<file path="src/rtl/multicycle_pkg.sv">
// Shared encodings for the multicycle controller: FSM states, opcodes, ALU codes and mux selects.
package multicycle_pkg;

    typedef enum logic [3:0] {
        StFetch,
        StDecode,
        StMemAdr,
        StMemRead,
        StMemWb,
        StMemWrite,
        StExecuteR,
        StExecuteI,
        StAluWb,
        StBeq,
        StJal,
        StTrap
    } state_e;

    localparam logic [6:0] OpLoad  = 7'b0000011;
    localparam logic [6:0] OpStore = 7'b0100011;
    localparam logic [6:0] OpRType = 7'b0110011;
    localparam logic [6:0] OpIType = 7'b0010011;
    localparam logic [6:0] OpBeq   = 7'b1100011;
    localparam logic [6:0] OpJal   = 7'b1101111;

    localparam logic [2:0] AluAdd = 3'b000;
    localparam logic [2:0] AluSub = 3'b001;
    localparam logic [2:0] AluAnd = 3'b010;
    localparam logic [2:0] AluOr  = 3'b011;
    localparam logic [2:0] AluSlt = 3'b101;

    localparam logic [1:0] AluOpAdd   = 2'b00;
    localparam logic [1:0] AluOpSub   = 2'b01;
    localparam logic [1:0] AluOpFunct = 2'b10;

    localparam logic [1:0] ResultAluReg   = 2'b00;
    localparam logic [1:0] ResultReadData = 2'b01;
    localparam logic [1:0] ResultAluOut   = 2'b10;

    localparam logic [1:0] SrcAPc    = 2'b00;
    localparam logic [1:0] SrcAOldPc = 2'b01;
    localparam logic [1:0] SrcARs1   = 2'b10;

    localparam logic [1:0] SrcBRs2  = 2'b00;
    localparam logic [1:0] SrcBImm  = 2'b01;
    localparam logic [1:0] SrcBFour = 2'b10;

    localparam logic [1:0] ImmI = 2'b00;
    localparam logic [1:0] ImmS = 2'b01;
    localparam logic [1:0] ImmB = 2'b10;
    localparam logic [1:0] ImmJ = 2'b11;

endpackage

</file>
<file path="src/rtl/multicycle_controller_if.sv">
// Datapath-facing signal bundle of the multicycle controller.
interface multicycle_controller_if;
    logic [6:0] opcode;
    logic [2:0] funct_3;
    logic [6:0] funct_7;
    logic       zero;
    logic       mem_ready;
    logic       pc_write;
    logic       adr_src;
    logic       ir_write;
    logic       mem_write;
    logic [1:0] result_src;
    logic [1:0] alu_src_a;
    logic [1:0] alu_src_b;
    logic [2:0] alu_ctrl;
    logic [1:0] imm_src;
    logic       reg_write;
    logic       illegal;

    // Datapath side: drives instruction fields and status, receives controls.
    modport master (
        output opcode, funct_3, funct_7, zero, mem_ready,
        input  pc_write, adr_src, ir_write, mem_write, result_src, alu_src_a, alu_src_b,
        input  alu_ctrl, imm_src, reg_write, illegal
    );

    // Controller side.
    modport slave (
        input  opcode, funct_3, funct_7, zero, mem_ready,
        output pc_write, adr_src, ir_write, mem_write, result_src, alu_src_a, alu_src_b,
        output alu_ctrl, imm_src, reg_write, illegal
    );
endinterface

</file>
<file path="src/rtl/alu_decoder.sv">
// Maps the controller's coarse ALU request and instruction funct fields onto an alu_ctrl code.
module alu_decoder
    import multicycle_pkg::*;
(
    input  logic [1:0] alu_op,
    input  logic [2:0] funct_3,
    input  logic       funct_7_5,
    input  logic       opcode_5,
    output logic [2:0] alu_ctrl
);

    // Funct decode; only R-type (opcode[5]=1) with funct_7[5] selects subtract.
    always_comb begin
        alu_ctrl = AluAdd;
        case (alu_op)
            AluOpSub:   alu_ctrl = AluSub;
            AluOpFunct: begin
                case (funct_3)
                    3'b000:  alu_ctrl = (opcode_5 & funct_7_5) ? AluSub : AluAdd;
                    3'b010:  alu_ctrl = AluSlt;
                    3'b110:  alu_ctrl = AluOr;
                    3'b111:  alu_ctrl = AluAnd;
                    default: alu_ctrl = AluAdd;
                endcase
            end
            default:    alu_ctrl = AluAdd;
        endcase
    end

endmodule

</file>
<file path="src/rtl/multicycle_controller.sv">
// Multicycle RISC-V style control FSM: Moore-decoded datapath controls with memory handshakes.
module multicycle_controller
    import multicycle_pkg::*;
(
    input logic                   clk,
    input logic                   rst_n,
    multicycle_controller_if.slave bus
);

    state_e     state_q, state_d;
    logic [1:0] alu_op;
    logic [2:0] alu_ctrl;
    logic       unused_funct_7;

    assign unused_funct_7 = ^{bus.funct_7[6], bus.funct_7[4:0]};

    // State register; reset drops straight back to fetch, even mid-wait.
    always_ff @(posedge clk or negedge rst_n) begin
        if (!rst_n) begin
            state_q <= StFetch;
        end else begin
            state_q <= state_d;
        end
    end

    // Next-state logic; mem_ready only matters in the three waiting states.
    always_comb begin
        state_d = state_q;
        unique case (state_q)
            StFetch:    if (bus.mem_ready) state_d = StDecode;
            StDecode: begin
                case (bus.opcode)
                    OpLoad, OpStore: state_d = StMemAdr;
                    OpRType:         state_d = StExecuteR;
                    OpIType:         state_d = StExecuteI;
                    OpBeq:           state_d = StBeq;
                    OpJal:           state_d = StJal;
                    default:         state_d = StTrap;
                endcase
            end
            StMemAdr:   state_d = (bus.opcode == OpLoad) ? StMemRead : StMemWrite;
            StMemRead:  if (bus.mem_ready) state_d = StMemWb;
            StMemWb:    state_d = StFetch;
            StMemWrite: if (bus.mem_ready) state_d = StFetch;
            StExecuteR: state_d = StAluWb;
            StExecuteI: state_d = StAluWb;
            StAluWb:    state_d = StFetch;
            StBeq:      state_d = StFetch;
            StJal:      state_d = StAluWb;
            StTrap:     state_d = StTrap;
            default:    state_d = StFetch;
        endcase
    end

    // Per-state control decode; fetch enables are gated off while reset is held.
    always_comb begin
        bus.pc_write   = 1'b0;
        bus.adr_src    = 1'b0;
        bus.ir_write   = 1'b0;
        bus.mem_write  = 1'b0;
        bus.result_src = ResultAluReg;
        bus.alu_src_a  = SrcAPc;
        bus.alu_src_b  = SrcBRs2;
        bus.reg_write  = 1'b0;
        bus.illegal    = 1'b0;
        alu_op         = AluOpAdd;
        unique case (state_q)
            StFetch: begin
                bus.pc_write   = bus.mem_ready & rst_n;
                bus.ir_write   = bus.mem_ready & rst_n;
                bus.result_src = ResultAluOut;
                bus.alu_src_a  = SrcAPc;
                bus.alu_src_b  = SrcBFour;
            end
            StDecode: begin
                bus.alu_src_a = SrcAOldPc;
                bus.alu_src_b = SrcBImm;
            end
            StMemAdr: begin
                bus.alu_src_a = SrcARs1;
                bus.alu_src_b = SrcBImm;
            end
            StMemRead: begin
                bus.adr_src = 1'b1;
            end
            StMemWb: begin
                bus.result_src = ResultReadData;
                bus.reg_write  = 1'b1;
            end
            StMemWrite: begin
                bus.adr_src   = 1'b1;
                bus.mem_write = 1'b1;
            end
            StExecuteR: begin
                bus.alu_src_a = SrcARs1;
                bus.alu_src_b = SrcBRs2;
                alu_op        = AluOpFunct;
            end
            StExecuteI: begin
                bus.alu_src_a = SrcARs1;
                bus.alu_src_b = SrcBImm;
                alu_op        = AluOpFunct;
            end
            StAluWb: begin
                bus.reg_write = 1'b1;
            end
            StBeq: begin
                bus.alu_src_a = SrcARs1;
                bus.alu_src_b = SrcBRs2;
                bus.pc_write  = bus.zero;
                alu_op        = AluOpSub;
            end
            StJal: begin
                bus.alu_src_a = SrcAOldPc;
                bus.alu_src_b = SrcBFour;
                bus.pc_write  = 1'b1;
            end
            StTrap: begin
                bus.illegal = 1'b1;
            end
            default: ;
        endcase
    end

    // Immediate format follows the opcode directly, independent of state.
    always_comb begin
        case (bus.opcode)
            OpStore: bus.imm_src = ImmS;
            OpBeq:   bus.imm_src = ImmB;
            OpJal:   bus.imm_src = ImmJ;
            default: bus.imm_src = ImmI;
        endcase
    end

    alu_decoder u_alu_decoder (
        .alu_op    (alu_op),
        .funct_3   (bus.funct_3),
        .funct_7_5 (bus.funct_7[5]),
        .opcode_5  (bus.opcode[5]),
        .alu_ctrl  (alu_ctrl)
    );

    assign bus.alu_ctrl = alu_ctrl;

endmodule

</file>
<file path="src/flat_wrapper.sv">
// flat-port wrapper written by rule: the top's interface ports become plain ports
module multicycle_controller_flat import multicycle_pkg::*;
  (clk, rst_n, bus_opcode, bus_funct_3, bus_funct_7, bus_zero, bus_mem_ready, bus_pc_write, bus_adr_src, bus_ir_write, bus_mem_write, bus_result_src, bus_alu_src_a, bus_alu_src_b, bus_alu_ctrl, bus_imm_src, bus_reg_write, bus_illegal);
  multicycle_controller_if bus_i ();
  input logic clk;
  input logic rst_n;
  input wire logic [$bits(bus_i.opcode)-1:0] bus_opcode;
  input wire logic [$bits(bus_i.funct_3)-1:0] bus_funct_3;
  input wire logic [$bits(bus_i.funct_7)-1:0] bus_funct_7;
  input wire logic [$bits(bus_i.zero)-1:0] bus_zero;
  input wire logic [$bits(bus_i.mem_ready)-1:0] bus_mem_ready;
  output wire logic [$bits(bus_i.pc_write)-1:0] bus_pc_write;
  output wire logic [$bits(bus_i.adr_src)-1:0] bus_adr_src;
  output wire logic [$bits(bus_i.ir_write)-1:0] bus_ir_write;
  output wire logic [$bits(bus_i.mem_write)-1:0] bus_mem_write;
  output wire logic [$bits(bus_i.result_src)-1:0] bus_result_src;
  output wire logic [$bits(bus_i.alu_src_a)-1:0] bus_alu_src_a;
  output wire logic [$bits(bus_i.alu_src_b)-1:0] bus_alu_src_b;
  output wire logic [$bits(bus_i.alu_ctrl)-1:0] bus_alu_ctrl;
  output wire logic [$bits(bus_i.imm_src)-1:0] bus_imm_src;
  output wire logic [$bits(bus_i.reg_write)-1:0] bus_reg_write;
  output wire logic [$bits(bus_i.illegal)-1:0] bus_illegal;
  assign bus_i.opcode = bus_opcode;
  assign bus_i.funct_3 = bus_funct_3;
  assign bus_i.funct_7 = bus_funct_7;
  assign bus_i.zero = bus_zero;
  assign bus_i.mem_ready = bus_mem_ready;
  assign bus_pc_write = bus_i.pc_write;
  assign bus_adr_src = bus_i.adr_src;
  assign bus_ir_write = bus_i.ir_write;
  assign bus_mem_write = bus_i.mem_write;
  assign bus_result_src = bus_i.result_src;
  assign bus_alu_src_a = bus_i.alu_src_a;
  assign bus_alu_src_b = bus_i.alu_src_b;
  assign bus_alu_ctrl = bus_i.alu_ctrl;
  assign bus_imm_src = bus_i.imm_src;
  assign bus_reg_write = bus_i.reg_write;
  assign bus_illegal = bus_i.illegal;
  multicycle_controller u_core (.clk(clk), .rst_n(rst_n), .bus(bus_i));
endmodule
</file>
<file path="config.mk">
export PLATFORM = ihp-sg13g2
export DESIGN_NAME = multicycle_controller_flat
export DESIGN_NICKNAME = d
export VERILOG_FILES = /design/src/rtl/multicycle_pkg.sv /design/src/rtl/multicycle_controller_if.sv /design/src/rtl/alu_decoder.sv /design/src/rtl/multicycle_controller.sv /design/src/flat_wrapper.sv
export SDC_FILE = /design/constraint.sdc
export NUM_CORES = 1
export LEC_CHECK = 0
export BUFFER_PORTS_ARGS = -buffer_cell sg13g2_buf_1
export CAP_MARGIN = 20
export CORE_AREA = 18 18 81 84
export CTS_BUF_LIST = sg13g2_buf_8
export DETAILED_ROUTE_END_ITERATION = 6
export DIE_AREA = 0 0 99 102
export SETUP_SLACK_MARGIN = 0.4
export SLEW_MARGIN = 15
export SYNTH_ARGS = -nofsm -noshare
export SYNTH_HDL_FRONTEND = slang
export SYNTH_HIERARCHICAL = 1
export SYNTH_SLANG_ARGS = --single-unit
export TNS_END_PERCENT = 1
</file>
<file path="constraint.sdc">
create_clock -name clk -period 1.1 [get_ports clk]
set_clock_uncertainty 0.1 [all_clocks]
set_input_delay 0 -clock clk [delete_from_list [all_inputs] [get_ports clk]]
set_output_delay 0 -clock clk [all_outputs]
set_load 0.05 [all_outputs]
</file>
# --- After elaboration in Yosys (flattened, before gate mapping) ---
# Cells that the tools add are included.
op_classes:
  add_sub_neg: 0
  multipliers: 0
  n_div: 0
  magnitude_cmp: 0
  n_eq_ne: 25
  shifts: 0
  muxes: 20
  bitwise: 2
  n_reduce_logical: 12
ops:
  columns: ["cell", "n"]
  rows:
  - ["$pmux 4 s7", 1]
  - ["$pmux 4 s5", 1]
  - ["$eq 4x3->1 const B", 4]
  - ["$eq 4x4->1 const B", 4]
  - ["$pmux 2 s2", 4]
  - ["$eq 7x6->1 const B", 2]
  - ["$eq 7x7->1 const B", 2]
  - ["$mux 4", 3]
  - ["$pmux 3 s4", 1]
  - ["$reduce_or 2->1", 6]
  - ["$eq 4x2->1 const B", 2]
  - ["$eq 7x2->1 const B", 1]
  - ["$eq 7x5->1 const B", 1]
  - ["$eq 3x3->1 const B", 2]
  - ["$mux 1", 6]
  - ["$ne 2x2->1 const B", 3]
  - ["$pmux 2 s3", 1]
  - ["$pmux 3 s2", 1]
  - ["$reduce_or 3->1", 2]
  - ["$eq 4x1->1 const B", 1]
  - ["$logic_not 4->1", 1]
  - ["$reduce_or 4->1", 1]
  - ["$eq 3x2->1 const B", 1]
  - ["$logic_not 3->1", 1]
  - ["other kinds (6)", 7]
totals:
  regBits: 4
  latch_bits: 0
  mem_bits_rw: 0
  mem_bits_ro: 0
  in_bits: 21
  n_memories: 0

# --- Logic depth before layout (Yosys ltp) ---
# Gate-level depths: netlist of the first run.
depth:
  depth_word: 5
  mapped_depth: 6
  depth_no_buf: 5

# --- Hierarchy ---
# The synthesis of the first run kept the hierarchy.
by_module_without_submodules:
  columns: ["module", "n_inst", "cells_per_inst", "area_each_um2", "seq_area_each_um2"]
  rows:
  - ["multicycle_controller", 1, 82, 945.2, 196.0]
  - ["alu_decoder", 1, 9, 87.1, 0.0]

# --- Least setup slack after synthesis of the first run ---
# No wires, ideal clock.
synth_path:
  path_type: "register to output"
  start: "register u_core.state_q[0]"
  end: "output bus_pc_write"
  t_arrival_ps: 1338
  required_time_ps: 1000
  path_slack_ps: -338
  stages_incl_launch_ff: 6
  path_buffers: 0
  cell_sequence: "dfrbpq_1 > inv_1 > nand2_1 > nor3_2 > and3_1 > a21o_1"
synth_via:
  elab_chain_cells: 2
synth_rtl:
  columns: ["element", "line_no", "source"]
  rows:
  - ["start: declaration", "multicycle_controller.sv:10", "state_e state_q, state_d;"]
  - ["start signal: assignment", "multicycle_controller.sv:20", "state_q <= StFetch;"]
  - ["start signal: assignment", "multicycle_controller.sv:22", "state_q <= state_d;"]
  - ["$eq 4x4->1 or $logic_not 4->1 (tied branches)", "multicycle_controller.sv:67", "unique case (state_q)"]
  - ["$pmux 1 s3 *", "multicycle_controller.sv:67", null]
  - ["end: declaration", "flat_wrapper.sv:12", "output wire logic [$bits(bus_i.pc_write)-1:0] bus_pc_write;"]
# Mark *: on every way between the ends. The rest lies on a longest branch, timed or not.

# --- Final worst setup path of the first run ---
layout_path:
  start: "register u_core.state_q[2]"
  end: "output bus_alu_ctrl[0]"
layout_via:
  elab_chain_cells: 5
layout_rtl:
  columns: ["element", "line_no", "source"]
  rows:
  - ["$eq 4x3->1", "multicycle_controller.sv:67", null]
  - ["$reduce_or 2->1 (no source line)", null, null]
  - ["$pmux 2 s2 *", "multicycle_controller.sv:67", null]
  - ["via u_core.alu_op[0]", "multicycle_controller.sv:11", "logic [1:0] alu_op;"]
  - ["$eq 2x2->1 or $eq 2x1->1 (tied branches)", "alu_decoder.sv:15", "case (alu_op)"]
  - ["$pmux 3 s2 *", "alu_decoder.sv:15", null]
  - ["end: declaration", "flat_wrapper.sv:19", "output wire logic [$bits(bus_i.alu_ctrl)-1:0] bus_alu_ctrl;"]
# Mark *: on every way through the listed nets, which the timed path passes. The rest lies on a longest branch.

==> flow_summary.toml, run 1 <==
[layout]
final_nets = 169
num_antenna_cells = 0
mostFrequentLayoutCells = "buf_1 (39), buf_8 (15), o21ai_1 (9)"
drive_gt1_share_pct = 26.5
finish.instance_area_mm2 = 0.00173
largest_register_ffs = 4
fin_util_pct = 43.0
final_common_cell = "buf_1"
reg_top3 = "u_core/state_q (4)"
area_delta_synth_final_pct = 67.1
fillCellCount = 264
top_register = "u_core/state_q"

[timing]
fmax_mhz = 964
fin_tns_setup_ns = 0
relSlewSlack_pct = 91.1
finalCriticalPeriod_ns = 1.04
worst-slew-pin-transition_ns = 0.223
setup_viol = 0
fin_crit_sh_pct = 94.3
drv_fanout = 0
setup_slack_ns = 0.0625
maxSlewViolCount = 0
hold_viol = 0
rsz0062_at_grt = "true"

[power_and_ir_drop]
p_per_area_mw_per_mm2 = 1250
p_leak_nw = 156
peakVddDrop_v = 0.0109
p_total_mw = 2.16

[critical_path]
path_common_cell = "nor2_2"
crit_slowest_cell = "dfrbpq_2"
cp_max_fo = 7
r2r_slack_ns = 0.09
worstPathCellList = "nand2b_2 -> nor2_2 -> buf_2 -> nor2_2 -> a221oi_1 -> buf_8"
path_class = "reg -> out"
slowest_delay_ns = 0.20
worstPathArrival_ns = 0.94
cp-start-kind = "register"
critPathRequiredTime_ns = 1.00
cp-end-kind = "output pin"

[logic_synthesis]
synth_area_leaders = "dfrbpq_1 (19%), nor2_1 (8.4%), o21ai_1 (7.9%), nand3b_1 (6.2%), a21oi_1 (6.2%)"
yosysUniqueCellTypes = 27
yosysTopAreaCellShare_pct = 19.0
synth_top_cell_by_area = "dfrbpq_1"
yosysSeqAreaShare_pct = 19.0
syn_area_mm2 = 0.00103
ys_warn_count = 5
synth_nets = 112
ys_ff_latch = 4
synthCells = 91
syn_avg_cell_area_um2 = 11.3

[clocking]
root_buffer = "buf_8"
cts_tree = "built"
cts.sinks = 4
clkSlewWorstSetupHoldPaths_ns = 0.02
htreeDepth = 1
cts_made_buffers = 3
cts_buffer_depth = 2
insertion_delay_ns = 0.12
holdBufCountCts = 0

[die]
core_area_mm2 = 0.00401
tap_cells = 0
die_h_um = 102
die_area_mm2 = 0.0101
ios = 38
rows = 17
die_w_um = 99
initial_core_util_pct = 25.7

[place]
placed_cell_area_mm2 = 0.00150
gp_congestion = 0.556
place.port_buffers = 31
place_ws_ns = 0.0655
dp_hpwl_um = 2400

[route]
via_per_inst = 5.41
topRoutingLayerUsed = "Metal5"
drt_iter0_markers = 35
drtAntennaViolNets = 0
routed_wl_um = 2930
wl_per_cell_um = 19.9
metal3_length_um = 1290
dr_wl_metal4_um = 23
first_pass_iters = 4
drcViolationCount = 0
route.vias.total = 795
wl_metal2_um = 1610

[worst_hold_path]
hold_path_class = "in -> async"

[global_route]
antenna_found_initial = 0
grt_pass1_wl_um = 4910
grt_start_max_net_pins = 9
gr-usage-all-layers_pct = 4.32
overflow = 0
grt_pass1_vias = 828

[job]
cap_violations = 0

[run_status]
status = "finished, final reports clean"
==> cell usage after synthesis <==
cell      count
nor2_1       12
o21ai_1       9
a21oi_1       7
inv_1         6
nor3_1        6
nand2_1       5
nand3b_1      5
nor2b_1       5
dfrbpq_1      4
nand3_1       4
or2_1         4
a22oi_1       3
nand2b_1      3
a21o_1        2
and2_1        2
nor3_2        2
xnor2_1       2
a221oi_1      1
and3_1        1
buf_1         1
buf_2         1
buf_8         1
inv_8         1
nand2_2       1
or2_2         1
or3_1         1
xor2_1        1
==> cell type report <==
class	instances	area (um2)	share of cell area [%]
Clock buffer	3	70.8	4.10
Inverter	7	52.6	3.05
Sequential cell	4	203	11.8
Multi-Input combinational cell	77	786	45.5
Timing Repair Buffer	55	608	35.2
Clock inverter	1	5.44	0.315
==> worst max-delay path, delay by kind of cell (launching register included) <==
| family | cells | cell delay [ns] |
|---|---|---|
| AOI/OAI and AO/OA | 1 | 0.13 |
| buffers and inverters | 2 | 0.24 |
| DFF | 1 | 0.20 |
| and+or+nand+nor | 3 | 0.25 |
==> kinds of logic (layout without fill, tap and decap cells) <==
kind of cell | after synthesis | count (layout) | share of synthesized area (%)
xor gates and xnor gates | 3 | 3 | 4.22
DFF | 4 | 4 | 19.0
AOI/OAI and AO/OA | 22 | 22 | 21.1
and+or+nand+nor | 52 | 52 | 46.9
buffers and inverters | 10 | 66 | 8.79
==> layer usage <==
metal   vias up  track usage [%]
Metal5        -                0
Metal4        2                0
Metal3       13             6.69
Metal2      354             11.0
Metal1      426                -
==> metrics by stage <==
step           hold slack (ns)  std cells
2_1_floorplan         -0.00299         91
3_3_place_gp             0.109        130
3_5_place_dp             0.114        130
4_1_cts                 0.0367        141
5_1_grt                 0.0484        147
6_report                0.0309        147
==> final timing paths <==
check | startpoint | to | cells past startpoint
worst min-delay path | rst_n | u_core/state_q[2] | 1
min in group clk | bus_opcode[4] | u_core/state_q[2] | 3
worst min register to register | u_core/state_q[0] | u_core/state_q[2] | 3
worst max register to register | u_core/state_q[1] | u_core/state_q[0] | 7
max in group asynchronous | rst_n | u_core/state_q[0] | 1
worst max-delay path | u_core/state_q[2] | bus_alu_ctrl[0] | 6
==> where the power goes <==
part / total, mW / internal (mW) / switching [mW]
Combinational: 1.52 / 0.670 / 0.855
Sequential: 0.382 / 0.306 / 0.0759
Clock: 0.255 / 0.202 / 0.0531
Total: 2.16 / 1.18 / 0.984
==> timing repair <==
item	CTS	global route
gates resized for setup	9	6
setup buffers	7	6
hold endpoints to repair	0	0
setup endpoints to repair	21	21
pin swaps	4	1
Note: power is estimated with default switching activity, not from simulation.
==> inputs of run 2 (changes only) <==
--- a/config.mk
+++ b/config.mk
@@ -11,6 +11,7 @@
 export CTS_BUF_LIST = sg13g2_buf_8
 export DETAILED_ROUTE_END_ITERATION = 6
 export DIE_AREA = 0 0 99 102
+export PLACE_DENSITY_LB_ADDON = 0.15
 export SETUP_SLACK_MARGIN = 0.4
 export SLEW_MARGIN = 15
 export SYNTH_ARGS = -nofsm -noshare
==> flow_summary.toml, run 2 (synthesized netlist as in run 1, its figures left out) <==
[layout]
final_common_cell = "buf_1"
fillCellCount = 278
finish.instance_area_mm2 = 0.00181
largest_register_ffs = 4
final_nets = 172
top_register = "u_core/state_q"
num_antenna_cells = 0
mostFrequentLayoutCells = "buf_1 (36), buf_8 (18), o21ai_1 (9)"
area_delta_synth_final_pct = 74.9
reg_top3 = "u_core/state_q (4)"
fin_util_pct = 45.0
drive_gt1_share_pct = 32.0

[place]
place.port_buffers = 31
dp_hpwl_um = 2360
placed_cell_area_mm2 = 0.00151
gp_congestion = 0.513

[die]
core_area_mm2 = 0.00401
initial_core_util_pct = 25.7
die_h_um = 102
die_w_um = 99
ios = 38
tap_cells = 0
die_area_mm2 = 0.0101
rows = 17

[clocking]
cts_made_buffers = 3
insertion_delay_ns = 0.12
cts.sinks = 4
clkSlewWorstSetupHoldPaths_ns = 0.02
cts_buffer_depth = 2
root_buffer = "buf_8"
cts_tree = "built"
holdBufCountCts = 0
htreeDepth = 1

[route]
via_per_inst = 5.22
metal3_length_um = 1250
wl_per_cell_um = 20.0
drt_iter0_markers = 85
drtAntennaViolNets = 0
drcViolationCount = 0
route.vias.total = 783
first_pass_iters = 4
routed_wl_um = 2990
wl_metal2_um = 1690
dr_wl_metal4_um = 49

[critical_path]
r2r-start = "u_core/state_q[2]"
rr_worst_depth = 7
r2r_slack_ns = 0.07
path_class = "reg -> out"
cp-end-kind = "output pin"
cp_max_fo = 6
worstPathArrival_ns = 0.95
crit_start = "u_core/state_q[1]"
cp-start-kind = "register"
critPathRequiredTime_ns = 1.00
r2r_end = "u_core/state_q[0]"

[timing]
relSlewSlack_pct = 91.6
timing.hold.ws_ns = 0.0356
fmax_mhz = 955
rsz0062_at_grt = "true"
setup_viol = 0
fin_crit_sh_pct = 95.2
worst-slew-pin-transition_ns = 0.211
hold_viol = 0
drv_fanout = 0
maxSlewViolCount = 0
finalCriticalPeriod_ns = 1.05

[global_route]
grt_start_max_net_pins = 7
grt_pass1_wl_um = 4840
overflow = 0
antenna_found_initial = 0
grt_pass1_vias = 794
gr-usage-all-layers_pct = 4.33

[power_and_ir_drop]
p_per_area_mw_per_mm2 = 1280
peakVddDrop_v = 0.0116
p_total_mw = 2.32
p_leak_nw = 149

[job]
cap_violations = 0

[run_status]
status = "finished, final reports clean"

[worst_hold_path]
hold_path_class = "in -> async"
run 2: worst max-delay path, stage by stage, from the launching register on:
cell and delay (ns):
dfrbpq_2 0.22, inv_8 0.04, nand2_2 0.06, nor2_2 0.06, or2_1 0.10, a221oi_1 0.20, buf_8 0.14
run 2: cell type report:
cell class,count,area [um2],area share (%)
multi-input combinational,77,795,44.0
timing repair buffer,58,679,37.6
sequential,4,203,11.3
clock buffer,3,70.8,3.92
inverter,7,52.6,2.91
clock inverter,1,5.44,0.302
run 2: how the worst max path moves through the flow:
stage,endpoint
floorplan,bus_pc_write
global placement,u_core/state_q[0]
detailed placement,bus_alu_ctrl[0]
CTS,bus_alu_ctrl[0]
global route,bus_alu_ctrl[0]
finish,bus_alu_ctrl[0]
run 2: power breakdown:
group / internal (mW) / total [mW] / switching [mW]
logic: 0.791 / 1.69 / 0.894
registers: 0.306 / 0.376 / 0.0700
clock network: 0.202 / 0.254 / 0.0520
total: 1.30 / 2.32 / 1.02
run 2: what timing repair did:
action,in CTS,in global routing
setup buffers,13,3
setup endpoints to repair,21,21
pin swaps,4,5
gates resized for setup,6,21
run 2: routing by layer:
layer / vias to the layer above / part of all wire (%) / track usage (%)
Metal5: - / 0 / 0
Metal4: 0 / 1.6 / 0
Metal2: 334 / 57 / 11.0
Metal3: 14 / 42 / 6.73
Metal1: 435 / - / -
run 2: metrics by stage:
stage	worst slack (ns)	std cells	setup TNS (ns)
finish	0.0526	150	0
detailed placement	0.0511	130	0
CTS	0.0551	147	0
global placement	0.0411	130	0
global route	-0.0267	150	-0.0372
floorplan	-0.180	91	-0.386
==> inputs of run 3 (changes only) <==
==> constraint.sdc (replaced) <==
create_clock -name clk -period 0.9 [get_ports clk]
set_clock_uncertainty 0.1 [all_clocks]
set_input_delay 0 -clock clk [delete_from_list [all_inputs] [get_ports clk]]
set_output_delay 0 -clock clk [all_outputs]
set_load 0.05 [all_outputs]
==> flow_summary.toml, run 3 (synthesized netlist as in run 1, its figures left out) <==
[clocking]
root_buffer = "buf_8"
cts_made_buffers = 3
cts_buffer_depth = 2
clkSlewWorstSetupHoldPaths_ns = 0.02
holdBufCountCts = 0
cts.sinks = 4
insertion_delay_ns = 0.12
cts_tree = "built"
htreeDepth = 1

[timing]
setup_slack_ns = -0.143
fmax_mhz = 959
maxSlewViolCount = 0
rsz0062_at_grt = "true"
drv_fanout = 0
relSlewSlack_pct = 92.1
worst-slew-pin-transition_ns = 0.197
setup_viol = 13
finalCriticalPeriod_ns = 1.04
fin_crit_sh_pct = 116
hold_viol = 0

[critical_path]
worstPathCellList = "inv_8 -> buf_2 -> nand2_2 -> nor3_2 -> and3_2 -> a21o_2 -> buf_8"
path_class = "reg -> out"
r2r-start = "u_core/state_q[3]"
cp_max_fo = 6
crit_start = "u_core/state_q[1]"
critPathRequiredTime_ns = 0.80
cp-start-kind = "register"
slowest_delay_ns = 0.21
rr_worst_depth = 7
cpLargestDelayFamily = "simple AND/OR/NAND/NOR gates"
cp.depth = 7
worstPathArrival_ns = 0.94
cp-end-kind = "output pin"
crit_slowest_cell = "dfrbpq_2"
crit_buf_inv = 3

[layout]
multi_input_area_um2 = 816
seq_area_um2 = 203
num_antenna_cells = 0
final_common_cell = "buf_1"
finish.instance_area_mm2 = 0.00197
mostFrequentLayoutCells = "buf_1 (43), buf_8 (19), buf_2 (11)"
final_nets = 186
area_delta_synth_final_pct = 90.5
fin_util_pct = 49.0
drive_gt1_share_pct = 36.0
top_register = "u_core/state_q"
largest_register_ffs = 4
reg_top3 = "u_core/state_q (4)"
fillCellCount = 260

[power_and_ir_drop]
p_int_mw = 1.68
power_frac_seq_pct = 14.9
p_per_area_mw_per_mm2 = 1520
p_comb_share_pct = 74.4
switchingPower_mw = 1.30
swShare_pct = 43.5
p_clk_share_pct = 10.6
p_total_mw = 2.98
p_leak_nw = 144
peakVddDrop_v = 0.00997

[die]
rows = 17
tap_cells = 0
die_w_um = 99
die_h_um = 102
initial_core_util_pct = 25.7
core_area_mm2 = 0.00401
ios = 38
die_area_mm2 = 0.0101

[global_route]
grt_pass1_vias = 879
grt_pass1_wl_um = 5270
overflow = 0
grt_start_max_net_pins = 9
gr-usage-all-layers_pct = 4.64
antenna_found_initial = 0

[worst_hold_path]
min_path_cells = 3
holdCritStartpoint = "bus_opcode[4]"
hold_path_class = "in -> reg"

[route]
drt_iter0_markers = 50
route.vias.total = 823
routed_wl_um = 3200
via_per_inst = 5.02
drtAntennaViolNets = 0
drcViolationCount = 0
wl_per_cell_um = 19.5
first_pass_iters = 4

[place]
place.port_buffers = 31
dp_hpwl_um = 2590
placed_cell_area_mm2 = 0.00170
gp_congestion = 0.507

[run_status]
status = "finished with violations"
violations = "negative setup slack"

[job]
cap_violations = 0
## run 3: changes by cell type in the layout (fill, tap and decap cells not counted), sizes merged
cell,change
buf,+14
## run 3: what timing repair did
| action | CTS | global route |
|---|---|---|
| setup buffers | 2 | 8 |
| setup endpoints to repair | 21 | 21 |
| hold endpoints to repair | 0 | 0 |
| pin swaps | 8 | 8 |
| gates resized for setup | 28 | 3 |
## run 3: path summary, 6_finish.rpt
path                                endpoint  slack, ns
setup / recovery                bus_pc_write      -0.14
hold / removal             u_core/state_q[2]       0.04
setup reg to reg           u_core/state_q[2]      -0.12
hold reg to reg            u_core/state_q[2]       0.34
max in group asynchronous  u_core/state_q[0]       0.62
min in group asynchronous  u_core/state_q[2]       0.05
## run 3: metrics by stage
stage / hold WS [ns] / setup WS (ns) / TNS [ns] / instances
after floorplan: -0.00299 / -0.380 / -2.06 / 91
after global placement: 0.111 / -0.102 / -0.579 / 150
after detailed placement: 0.113 / -0.106 / -0.705 / 150
after CTS: 0.0517 / -0.152 / -1.23 / 156
after global routing: 0.0650 / -0.199 / -2.19 / 164
final: 0.0434 / -0.143 / -1.22 / 164
## run 3: cell type report
type / instances / share of cell area [%]
inverters: 7 / 2.68
clock inverters: 1 / 0.277
multi-input cells: 77 / 41.5
repair buffers: 72 / 41.6
clock buffers: 3 / 3.60
flip-flops and latches: 4 / 10.3
## run 3: routing by layer
layer | vias to the layer above | GRT usage [%] | wire (um)
Metal4 | 0 | 0.0940 | 48
Metal5 | - | 0 | 0
Metal2 | 352 | 11.4 | 1830
Metal3 | 9 | 7.47 | 1330
Metal1 | 462 | - | -
## run 3: worst min-delay path: stages
cell	delay [ns]
buf_1	0.08
nor2b_1	0.08
o21ai_1	0.07
## run 3: power groups by stage
stage               Combinational, mW  Clock [mW]  Sequential [mW]
floorplan                        1.09           0            0.422
global placement                 1.99           0            0.439
detailed placement               2.00           0            0.439
CTS                              2.16       0.321            0.448
global route                     2.38       0.334            0.452
finish                           2.22       0.317            0.445
